## config.mk

```make
export PLATFORM = asap7
export DESIGN_NAME = cpu_sequencer
export DESIGN_NICKNAME = d
export VERILOG_FILES = /design/src/rtl/cpu_sequencer_pkg.sv /design/src/rtl/cpu_sequencer_stall_watchdog.sv /design/src/rtl/cpu_sequencer.sv
export SDC_FILE = /design/constraint.sdc
export NUM_CORES = 1
export LEC_CHECK = 0
export BUFFER_PORTS_ARGS = -buffer_cell BUFx2_ASAP7_75t_R
export CAP_MARGIN = 10
export CORE_MARGIN = 1.5
export CORE_UTILIZATION = 29
export CORNER = WC
export CTS_CLUSTER_SIZE = 8
export DETAILED_ROUTE_END_ITERATION = 12
export SYNTH_ARGS = -nofsm -noshare
export SYNTH_HDL_FRONTEND = slang
export SYNTH_SLANG_ARGS = --single-unit
```

## constraint.sdc

```tcl
# times in ps, capacitances in fF
create_clock -name clk -period 1070 [get_ports clk]
set_input_delay 0 -clock clk [delete_from_list [all_inputs] [get_ports clk]]
set_output_delay 0 -clock clk [all_outputs]
set_load 10 [all_outputs]
```

## src/rtl/cpu_sequencer_pkg.sv

```systemverilog
// Shared codes for the multicycle sequencer and the control decoder.
// FETCH/EXEC1/EXEC2 keep their original encodings. The new states use the unused codes.
package cpu_sequencer_pkg;

    typedef enum logic [2:0] {
        FETCH = 3'd0,
        EXEC1 = 3'd1,
        EXEC2 = 3'd2,
        IDLE  = 3'd3,
        HALT  = 3'd4,
        FAULT = 3'd5
    } state_t;

    localparam logic [31:0] HALT_ADDR_DEFAULT = 32'h0000_0000;
    localparam logic [31:0] RESET_VECTOR      = 32'hBFC0_0000;

    // Returns 1 for the states where the bus or the mul/div unit can hold the sequencer.
    function automatic logic is_exec_state(input state_t s);
        return (s == FETCH) || (s == EXEC1) || (s == EXEC2);
    endfunction

endpackage

```

## src/rtl/cpu_sequencer_stall_watchdog.sv

```systemverilog
// Counts consecutive stalled cycles. Trips when another stall arrives after WAIT_LIMIT
// stalled cycles have already been counted.
module cpu_sequencer_stall_watchdog #(
    parameter int WAIT_LIMIT = 1024
) (
    input  logic clk,
    input  logic reset,
    input  logic stall_i,
    input  logic clear_i,
    output logic trip_o
);

    localparam int CW = $clog2(WAIT_LIMIT + 1);
    localparam logic [CW-1:0] LIMIT = CW'(WAIT_LIMIT);

    logic [CW-1:0] cnt_q, cnt_d;

    assign trip_o = stall_i & (cnt_q == LIMIT);

    // NOTE: assign a default first so that every path writes cnt_d and no latch is inferred.
    always_comb begin
        cnt_d = cnt_q;
        if (clear_i || !stall_i)
            cnt_d = '0;
        else if (cnt_q != LIMIT)
            cnt_d = cnt_q + CW'(1);
    end

    // NOTE: sequential state uses non-blocking assignments so that all flops update together.
    always_ff @(posedge clk or posedge reset) begin
        if (reset)
            cnt_q <= '0;
        else
            cnt_q <= cnt_d;
    end

endmodule

```

## src/rtl/cpu_sequencer.sv

```systemverilog
// Multicycle FETCH -> EXEC1 -> EXEC2 sequencer. It holds on bus waitrequest and mul/div busy,
// detects a jump to HALT_ADDR, and drops into FAULT when the bus-stall watchdog trips.
module cpu_sequencer
    import cpu_sequencer_pkg::*;
#(
    parameter logic [31:0] HALT_ADDR  = HALT_ADDR_DEFAULT,
    parameter int          WAIT_LIMIT = 1024,
    parameter int          CNT_W      = 32
) (
    input  logic             clk,
    input  logic             reset,
    input  logic             waitrequest_i,
    input  logic             mem_access_i,
    input  logic             md_busy_i,
    input  logic [31:0]      pc_next_i,
    output state_t           state_o,
    output logic             stall_o,
    output logic             active_o,
    output logic             fault_o,
    output logic [CNT_W-1:0] instr_count_o
);

    state_t           state_q, state_d;
    logic             active_q, active_d;
    logic             fault_q, fault_d;
    logic [CNT_W-1:0] count_q, count_d;
    logic             stall;
    logic             trip;
    logic             wd_clear;

    // The stall term is kept in its own process so that the watchdog trip path has no loop.
    always_comb begin
        stall = 1'b0;
        if (is_exec_state(state_q))
            stall = (mem_access_i & waitrequest_i) | ((state_q == EXEC2) & md_busy_i);
    end

    assign wd_clear = (state_d != state_q);

    cpu_sequencer_stall_watchdog #(
        .WAIT_LIMIT (WAIT_LIMIT)
    ) u_watchdog (
        .clk     (clk),
        .reset   (reset),
        .stall_i (stall),
        .clear_i (wd_clear),
        .trip_o  (trip)
    );

    always_comb begin
        state_d  = state_q;
        active_d = active_q;
        fault_d  = fault_q;
        count_d  = count_q;
        unique case (state_q)
            IDLE: begin
                state_d  = FETCH;
                active_d = 1'b1;
            end
            FETCH, EXEC1, EXEC2: begin
                if (trip) begin
                    state_d  = FAULT;
                    fault_d  = 1'b1;
                    active_d = 1'b0;
                end else if (!stall) begin
                    if (state_q == FETCH) begin
                        state_d = EXEC1;
                    end else if (state_q == EXEC1) begin
                        state_d = EXEC2;
                    end else begin
                        count_d = count_q + CNT_W'(1);
                        if (pc_next_i == HALT_ADDR) begin
                            state_d  = HALT;
                            active_d = 1'b0;
                        end else begin
                            state_d = FETCH;
                        end
                    end
                end
            end
            HALT, FAULT: ;
            default: begin
                state_d  = FAULT;
                fault_d  = 1'b1;
                active_d = 1'b0;
            end
        endcase
    end

    always_ff @(posedge clk or posedge reset) begin
        if (reset) begin
            state_q  <= IDLE;
            active_q <= 1'b0;
            fault_q  <= 1'b0;
            count_q  <= '0;
        end else begin
            state_q  <= state_d;
            active_q <= active_d;
            fault_q  <= fault_d;
            count_q  <= count_d;
        end
    end

    assign state_o       = state_q;
    assign stall_o       = stall;
    assign active_o      = active_q;
    assign fault_o       = fault_q;
    assign instr_count_o = count_q;

endmodule
```

==> flow_metrics.tcl, run 1 <==
set metrics [dict create \
    start_util 0.302 \
    path_delay_family "simple AND/OR/NAND/NOR gates" \
    dieArea_um2 201 \
    avgViaCountPerCell 5.81 \
    num_vias 2574 \
    path_class "reg2reg" \
    switching_share 0.466 \
    cp_max_fo 11 \
    synth_cell_types 28 \
    netlist_top_cells_area "DFFASRHQNx1 (50%), XNOR2x2 (8.4%), OR4x1 (5.1%)" \
    dpl_worst_slack_ps 541 \
    outcome "finished, final reports clean" \
    syn_area_um2 36.3 \
    finalCriticalPeriod_ps 537 \
    grt_pass1_vias 2522 \
    dieHeight_um 14.2 \
    p_int_uw 67.0 \
    r2r-start "state_o[2]" \
    slowest_stage "DFFASRHQNx1" \
    finalClockSkew_ps 6.73 \
    peakVddDrop_v 0.000957 \
    grt_use_total 0.0450 \
    ctsHtreeMaxLevel 2 \
    clkTransAtPathRegs_ps 43 \
    relSlewSlack 0.231 \
    finalSetupViolCount 0 \
    cts_made_buffers 5 \
    cpMostUsedCell "OR5x1" \
    fillCellCount 622 \
    endpoint_kind "flop" \
    grt_overflow 0 \
    first_iter_violations 49 \
    arrival_ps 594 \
    n_antenna_cell 0 \
    leakagePower_nw 403 \
    ys_seq_elements 48 \
    final_cell_mix "BUFx2 (78), DFFASRHQNx1 (48), TIEHIx1 (48)" \
    clock_power_share 0.175 \
    ys.warnings.count 1 \
    drc_errors 0 \
    die_x_um 14.2 \
    gp_congestion 0.518 \
    pwr-share-seq 0.382 \
    seq_area_frac_synth 0.502 \
    grt_max_degree 38 \
    setup_tns_ps 0 \
    worst_pin_slew_ps 246 \
    rsz0062_at_grt "false" \
    drive_gt1_frac 0.347 \
    fmax_mhz 1860 \
    synth_top_area_share 0.502 \
    placed_cells 432 \
    synth_cells 234 \
    timing.critical_path.from_type "flop" \
    core-area_um2 120 \
    powerDensity_nw_per_um2 2710 \
    final_nets 399 \
    critPathRequiredTime_ps 1127 \
    cts_root_buf "BUFx4" \
    final_common_cell "BUFx2" \
    p_switching_uw 58.9 \
    insertion_delay_ps 85 \
    critPathLaunch "state_o[2]" \
    drv_cap 0 \
    path_cells "INVx3, OR5x1, OR4x1, OR5x1, XNOR2x2" \
    dp_hpwl_um 597 \
    wl_per_cell_um 1.67 \
    worstHoldPathType "in2async" \
    cts_buffer_depth 2 \
    finalHoldViolations 0 \
    route.final.wire_length_um 740 \
    ioPinCount 75 \
    portBuffers 74 \
    layout_setup_ws_ps 533 \
    period_share 0.502 \
    drt-pass1-iter-count 2 \
    rows 40 \
    worstReg2RegEnd "instr_count_o[27]" \
    area_delta_synth_final_pct 28.8 \
    cts_resized 0 \
    final_core_util 0.389 \
    grt_pass1_wl_um 1180 \
    postSynthAreaPerCell_um2 0.155 \
    drv_slew 0 \
    postRouteAntennaNets 0 \
    fin_cells 443 \
    synth_top_area_cell "DFFASRHQNx1" \
    r2r_setup_slack_ps 533 \
    clock-sinks 48 \
    slowest_delay_ps 121 \
    cts_tree "built" \
    combPwrFrac 0.443 \
    cp_num_buf_inv 1 \
    worstRegToRegCells 5 \
]
==> power groups by stage <==
stage                     sequential [mW]  combinational (mW)  clock [mW]
after global placement             0.0490              0.0560           0
after detailed placement           0.0492              0.0560           0
after floorplan                    0.0480              0.0459           0
after CTS                          0.0482              0.0564      0.0228
final                              0.0482              0.0559      0.0222
after global routing               0.0489              0.0583      0.0239
==> routing by layer <==
metal,vias up,routed length (um),GRT usage
M2,1408,296,0.102
M3,135,331,0.0840
M5,0,52,0.0151
M7,-,0,0
M1,983,-,-
M4,48,60,0.0204
M6,0,0,0
==> worst max path at each step <==
| stage | to | slack (ps) | cells after the start |
|---|---|---|---|
| 2_1_floorplan | instr_count_o[31] | 556 | 7 |
| 3_3_place_gp | instr_count_o[27] | 546 | 5 |
| 3_5_place_dp | instr_count_o[27] | 541 | 5 |
| 4_1_cts | instr_count_o[27] | 534 | 5 |
| 5_1_grt | instr_count_o[27] | 516 | 5 |
| 6_report | instr_count_o[27] | 533 | 5 |
==> cell type report <==
type | count | area, um^2 | area share
sequential | 48 | 18.2 | 0.390
clock buffer | 5 | 0.510 | 0.0109
inverter | 42 | 1.90 | 0.0406
timing repair buffer | 78 | 5.69 | 0.122
tap | 80 | 2.33 | 0.0500
multi-input combinational | 139 | 15.7 | 0.336
tie | 48 | 2.10 | 0.0450
clock inverter | 3 | 0.277 | 0.00593
==> what timing repair did <==
| item | 4_1_cts | 5_1_grt |
|---|---|---|
| setup buffers | 0 | 0 |
| setup endpoints to repair | 0 | 0 |
| hold buffers | 3 | 0 |
| endpoints found under the hold margin | 11 | 0 |
==> synth_stat cells <==
| cell type | instances |
|---|---|
| DFFASRHQNx1 | 48 |
| INVx1 | 40 |
| XNOR2x2 | 19 |
| OR3x1 | 18 |
| OR4x1 | 18 |
| OR5x1 | 15 |
| NAND2x1 | 11 |
| AND3x1 | 10 |
| XNOR2x1 | 10 |
| AND2x2 | 9 |
| NOR2x1 | 6 |
| OAI21x1 | 5 |
| OR2x2 | 5 |
| AND4x1 | 2 |
| AO21x1 | 2 |
| AO32x1 | 2 |
| BUFx6f | 2 |
| OA21x2 | 2 |
| AND2x4 | 1 |
| AND5x1 | 1 |
| AO221x1 | 1 |
| AOI211x1 | 1 |
| BUFx2 | 1 |
| BUFx3 | 1 |
| INVx2 | 1 |
| INVx3 | 1 |
| TIEHIx1 | 1 |
| XOR2x2 | 1 |
==> stage by stage <==
step | area (um^2) | hold slack [ps] | power (mW)
3_5_place_dp | 45.7 | 25.7 | 0.105
5_1_grt | 46.7 | 6.12 | 0.131
3_3_place_gp | 45.7 | 25.5 | 0.105
2_1_floorplan | 38.3 | 42.6 | 0.0939
4_1_cts | 46.7 | 3.78 | 0.127
6_report | 46.7 | 6.02 | 0.126
==> tightest hold or removal path, cell delays in order <==
cell   delay (ps)
BUFx2          23
BUFx2          26
BUFx2          28
INVx2          12
BUFx2          51
==> state kept, by name (all words and copies together) (netlist names) <==
| register | flops |
|---|---|
| u_watchdog.cnt_q | 11 |
| active_o | 1 |
| instr_count_o | 32 |
| state_o | 3 |
| fault_o | 1 |
==> cell families after synthesis <==
logic type / after synthesis / synth area share
DFF: 48 / 0.502
other: 1 / 0.00121
buffers and inverters: 46 / 0.0643
xor gates and xnor gates: 30 / 0.137
AOI/OAI and AO/OA: 13 / 0.0418
and+or+nand+nor: 96 / 0.254
Power figures use the tool's default switching activity.
==> inputs of run 2 (changes only) <==
==> constraint.sdc (replaced) <==
# times in ps, capacitances in fF
create_clock -name clk -period 470 [get_ports clk]
set_input_delay 0 -clock clk [delete_from_list [all_inputs] [get_ports clk]]
set_output_delay 0 -clock clk [all_outputs]
set_load 10 [all_outputs]
==> flow_metrics.tcl, run 2 (same netlist as run 1, synthesis figures left out) <==
set metrics [dict create \
    outcome "finished, final reports clean" \
    wl_per_cell_um 1.65 \
    arrival_ps 516 \
    die_x_um 14.2 \
    gp_congestion 0.515 \
    drv_slew 0 \
    largest_reg_flops 32 \
    leakagePower_nw 441 \
    cts_setup_buffers 0 \
    num_vias 2712 \
    worst_pin_slew_ps 234 \
    start_util 0.302 \
    dieArea_um2 201 \
    drt-pass1-iter-count 2 \
    cp_max_fo 5 \
    fin_area_um2 49.1 \
    avgViaCountPerCell 5.75 \
    finalCriticalPeriod_ps 454 \
    final_nets 428 \
    peakVddDrop_v 0.00261 \
    final-seq-area_um2 18.2 \
    combPwrFrac 0.496 \
    timing.critical_path.from_type "flop" \
    dpl_cell_area_um2 47.9 \
    grt_max_degree 34 \
    slowest_stage "DFFASRHQNx1" \
    postRouteAntennaNets 0 \
    ctsHtreeMaxLevel 2 \
    p_int_uw 161 \
    path_cells "INVx3, OR5x1, BUFx2, OR3x1, OR4x1, XNOR2x2" \
    insertion_delay_ps 85 \
    endpoint_kind "flop" \
    rows 40 \
    final_common_cell "BUFx2" \
    worstHoldPathType "in2reg" \
    multi_input_area_um2 15.7 \
    period_share 0.967 \
    first_iter_violations 79 \
    cts_root_buf "BUFx4" \
    critPathRequiredTime_ps 532 \
    drv_cap 0 \
    clock-sinks 48 \
    path_class "reg2reg" \
    rsz0062_at_grt "false" \
    slowest_delay_ps 105 \
    switching_share 0.458 \
    area_delta_synth_final_pct 35.3 \
    portBuffers 74 \
    cts_buffer_depth 2 \
    grt_overflow 0 \
    drc_errors 0 \
    fmax_mhz 2200 \
    cts_made_buffers 5 \
    pwr-share-seq 0.334 \
    n_antenna_cell 0 \
    final_cell_mix "BUFx2 (104), DFFASRHQNx1 (48), TIEHIx1 (48)" \
    finalClockSkew_ps 6.63 \
    ioPinCount 75 \
    powerDensity_nw_per_um2 6090 \
    relSlewSlack 0.268 \
    route.final.wire_length_um 780 \
    cts_tree "built" \
    placed_cells 462 \
    grt_pass1_wl_um 1250 \
    p_switching_uw 137 \
    clkTransAtPathRegs_ps 43 \
    grt_use_total 0.0479 \
    clock_power_share 0.170 \
    core-area_um2 120 \
    finalHoldViolations 0 \
    fillCellCount 636 \
    drive_gt1_frac 0.398 \
    dieHeight_um 14.2 \
    finalSetupViolCount 0 \
    grt_pass1_vias 2651 \
    dp_hpwl_um 638 \
    fin_cells 472 \
]
## run 2: cell count changes in the layout (fill, tap and decap cells not counted)
cell / delta
INVx3: +2
INVx4: -1
INVx2: -1
OR4x2: +1
INVx6: -1
BUFx3: +3
BUFx2: +26
OR4x1: -1
CKINVDCx5p33: +1
## run 2: final timing paths
path | from | end | slack (ps) | depth (start not counted)
worst max-delay path | state_o[2] | instr_count_o[5] | 16 | 6
worst min-delay path | waitrequest_i | state_o[1] | 7 | 6
worst max register to register | state_o[2] | instr_count_o[5] | 16 | 6
worst min register to register | instr_count_o[31] | instr_count_o[31] | 99 | 2
max in group asynchronous | reset | u_watchdog.cnt_q[2] | 308 | 5
min in group asynchronous | reset | fault_o | 16 | 4
## run 2: power by group through the flow
stage	sequential, mW	combinational (mW)	clock, mW
3_3_place_gp	0.102	0.149	0
4_1_cts	0.100	0.150	0.0522
2_1_floorplan	0.109	0.104	0
6_report	0.0999	0.148	0.0507
5_1_grt	0.101	0.155	0.0552
3_5_place_dp	0.102	0.149	0
## run 2: layout make-up
| class | count | area share |
|---|---|---|
| flip-flops and latches | 48 | 0.371 |
| multi-input cells | 139 | 0.320 |
| repair buffers | 107 | 0.160 |
| well taps | 80 | 0.0475 |
| tie cells | 48 | 0.0428 |
| inverters | 42 | 0.0389 |
| clock buffers | 5 | 0.0104 |
| clock inverters | 3 | 0.00951 |
## run 2: layer usage
metal  GRT usage  part of all wire  wire length, um
M2         0.104              0.38              299
M3        0.0908              0.47              364
M4        0.0160             0.055               43
M5        0.0247             0.094               73
M6             0                 0                0
M7             0                 0                0
## run 2: timing repair
action	4_1_cts	5_1_grt
endpoints found under the setup margin	0	2
endpoints found under the hold margin	30	0
hold buffers	2	0
gates resized for setup	0	1
## run 2: per-stage QoR
stage / setup TNS [ps] / power, mW / hold slack [ps] / setup WS [ps] / util
after floorplan: -431 / 0.214 / 42.6 / -39.3 / -
after CTS: 0 / 0.302 / 3.86 / 11.4 / 0.408
final: 0 / 0.299 / 7.42 / 15.7 / 0.408
after global placement: 0 / 0.251 / 68.4 / 16.9 / 0.399
after global routing: 0 / 0.311 / 7.06 / 2.95 / 0.408
after detailed placement: 0 / 0.251 / 70.4 / 14.3 / 0.399
## run 2: worst max-delay path, delay by kind of cell (launching register included)
family / cells / cell delay [ps]
DFF: 1 / 105
and+or+nand+nor: 3 / 217
xor gates and xnor gates: 1 / 45
buffers and inverters: 2 / 64
==> inputs of run 3 (changes only) <==
--- a/config.mk
+++ b/config.mk
@@ -7,6 +7,7 @@
 export LEC_CHECK = 0
 export BUFFER_PORTS_ARGS = -buffer_cell BUFx2_ASAP7_75t_R
 export CAP_MARGIN = 10
+export CORE_ASPECT_RATIO = 0.5
 export CORE_MARGIN = 1.5
 export CORE_UTILIZATION = 29
 export CORNER = WC
==> flow_metrics.tcl, run 3 (same netlist as run 1, synthesis figures left out) <==
set metrics [dict create \
    outcome "finished, final reports clean" \
    use_m3 0.0900 \
    final_common_cell "BUFx2" \
    worst_pin_slew_ps 173 \
    critPathRequiredTime_ps 526 \
    ctsHtreeMaxLevel 2 \
    fmax_mhz 2190 \
    drc_errors 0 \
    m4_usage 0.0140 \
    area_delta_synth_final_pct 32.8 \
    busiest_layer "M2" \
    dieArea_um2 205 \
    endpoint_kind "flop" \
    clock_power_share 0.175 \
    finalCriticalPeriod_ps 457 \
    p_switching_uw 134 \
    avgViaCountPerCell 6.01 \
    clock-sinks 48 \
    powerDensity_nw_per_um2 6260 \
    grt_pass1_wl_um 1250 \
    start_util 0.304 \
    leakagePower_nw 443 \
    finalClockSkew_ps 5.68 \
    cts_setup_buffers 0 \
    cpMostUsedCell "OR4x1" \
    period_share 0.973 \
    worstHoldPathType "in2async" \
    combPwrFrac 0.493 \
    path_delay_family "simple AND/OR/NAND/NOR gates" \
    finalHoldViolations 0 \
    cp_max_fo 10 \
    dpl_cell_area_um2 47.1 \
    drive_gt1_frac 0.393 \
    grt_use_total 0.0465 \
    hold_slack_ps 3.64 \
    largest_reg_flops 32 \
    fillCellCount 621 \
    p_int_uw 167 \
    final_nets 425 \
    timing.critical_path.from_type "flop" \
    ioPinCount 75 \
    n_antenna_cell 0 \
    insertion_delay_ps 84 \
    finalSetupViolCount 0 \
    switching_share 0.445 \
    grt_overflow 0 \
    drt-pass1-iter-count 3 \
    path_class "reg2reg" \
    grtUsagem2 0.0955 \
    dpl_worst_slack_ps 6.37 \
    peakVddDrop_v 0.00192 \
    clkTransAtPathRegs_ps 40 \
    num_vias 2676 \
    arrival_ps 513 \
    cts_buffer_depth 2 \
    grt_pass1_vias 2567 \
    cts_made_buffers 5 \
    final_cell_mix "BUFx2 (101), DFFASRHQNx1 (48), TIEHIx1 (48)" \
    portBuffers 74 \
    rows 28 \
    cp_num_buf_inv 1 \
    slowest_stage "DFFASRHQNx1" \
    drv_slew 0 \
    final_core_util 0.404 \
    relSlewSlack 0.460 \
    path_cells "OR4x1, OR3x1, OR4x1, BUFx6f, OR5x1, XNOR2x1" \
    wl_per_cell_um 1.75 \
    pwr-share-seq 0.332 \
    dp_hpwl_um 630 \
    postRouteAntennaNets 0 \
    cts_root_buf "BUFx4" \
    layout_setup_ws_ps 12.7 \
    drv_cap 0 \
    rsz0062_at_grt "false" \
    fin_area_um2 48.1 \
    dieHeight_um 10.9 \
    route.final.wire_length_um 777 \
    gp_congestion 0.548 \
    cts_tree "built" \
    grt_max_degree 27 \
    die_x_um 18.8 \
    slowest_delay_ps 100 \
    core-area_um2 119 \
    first_iter_violations 36 \
]
==> run 3: final timing paths <==
check | from | end | slack, ps | cells after the start
hold / removal | reset | u_watchdog.cnt_q[4] | 4 | 4
min in group clk | waitrequest_i | state_o[1] | 12 | 6
hold reg to reg | instr_count_o[31] | instr_count_o[31] | 99 | 2
setup reg to reg | instr_count_o[5] | instr_count_o[31] | 13 | 6
max in group asynchronous | reset | instr_count_o[24] | 320 | 5
setup / recovery | instr_count_o[5] | instr_count_o[31] | 13 | 6
==> run 3: routing by layer <==
metal  share of wire  up-vias  wire [um]
M1                 -     1032          -
M2              0.37     1429        284
M3              0.48      139        372
M4             0.064       76         50
M5             0.089        0         69
M6                 0        0          0
M7                 0        -          0
==> run 3: worst reg2reg max path: stages, from the launching register on <==
cell	delay, ps
DFFASRHQNx1	100
OR4x1	62
OR3x1	56
OR4x1	71
BUFx6f	39
OR5x1	81
XNOR2x1	21
==> run 3: repair_timing <==
item / in CTS / in global routing
setup endpoints to repair: 0 / 5
hold endpoints to repair: 25 / 0
hold buffers: 2 / 0
gates resized for setup: 0 / 3
==> run 3: layout make-up <==
type,count,area (um^2),area share
Clock inverter,1,0.0875,0.00182
Multi-Input combinational cell,139,15.7,0.326
Tie cell,48,2.10,0.0436
Timing Repair Buffer,104,7.76,0.161
Clock buffer,7,0.758,0.0157
Sequential cell,48,18.2,0.378
Tap cell,56,1.63,0.0339
Inverter,42,1.91,0.0397
==> run 3: per-stage QoR <==
step	power [mW]	std cells	TNS [ps]
global placement	0.251	435	0
detailed placement	0.251	435	0
CTS	0.304	445	0
global route	0.313	445	0
finish	0.301	445	0
floorplan	0.214	281	-431
==> run 3: power by group through the flow <==
stage          clock [mW]  sequential, mW  combinational [mW]
2_1_floorplan           0           0.109               0.104
4_1_cts            0.0540           0.100               0.149
3_3_place_gp            0           0.102               0.149
3_5_place_dp            0           0.102               0.149
6_report           0.0528           0.100               0.149
5_1_grt            0.0565           0.101               0.155
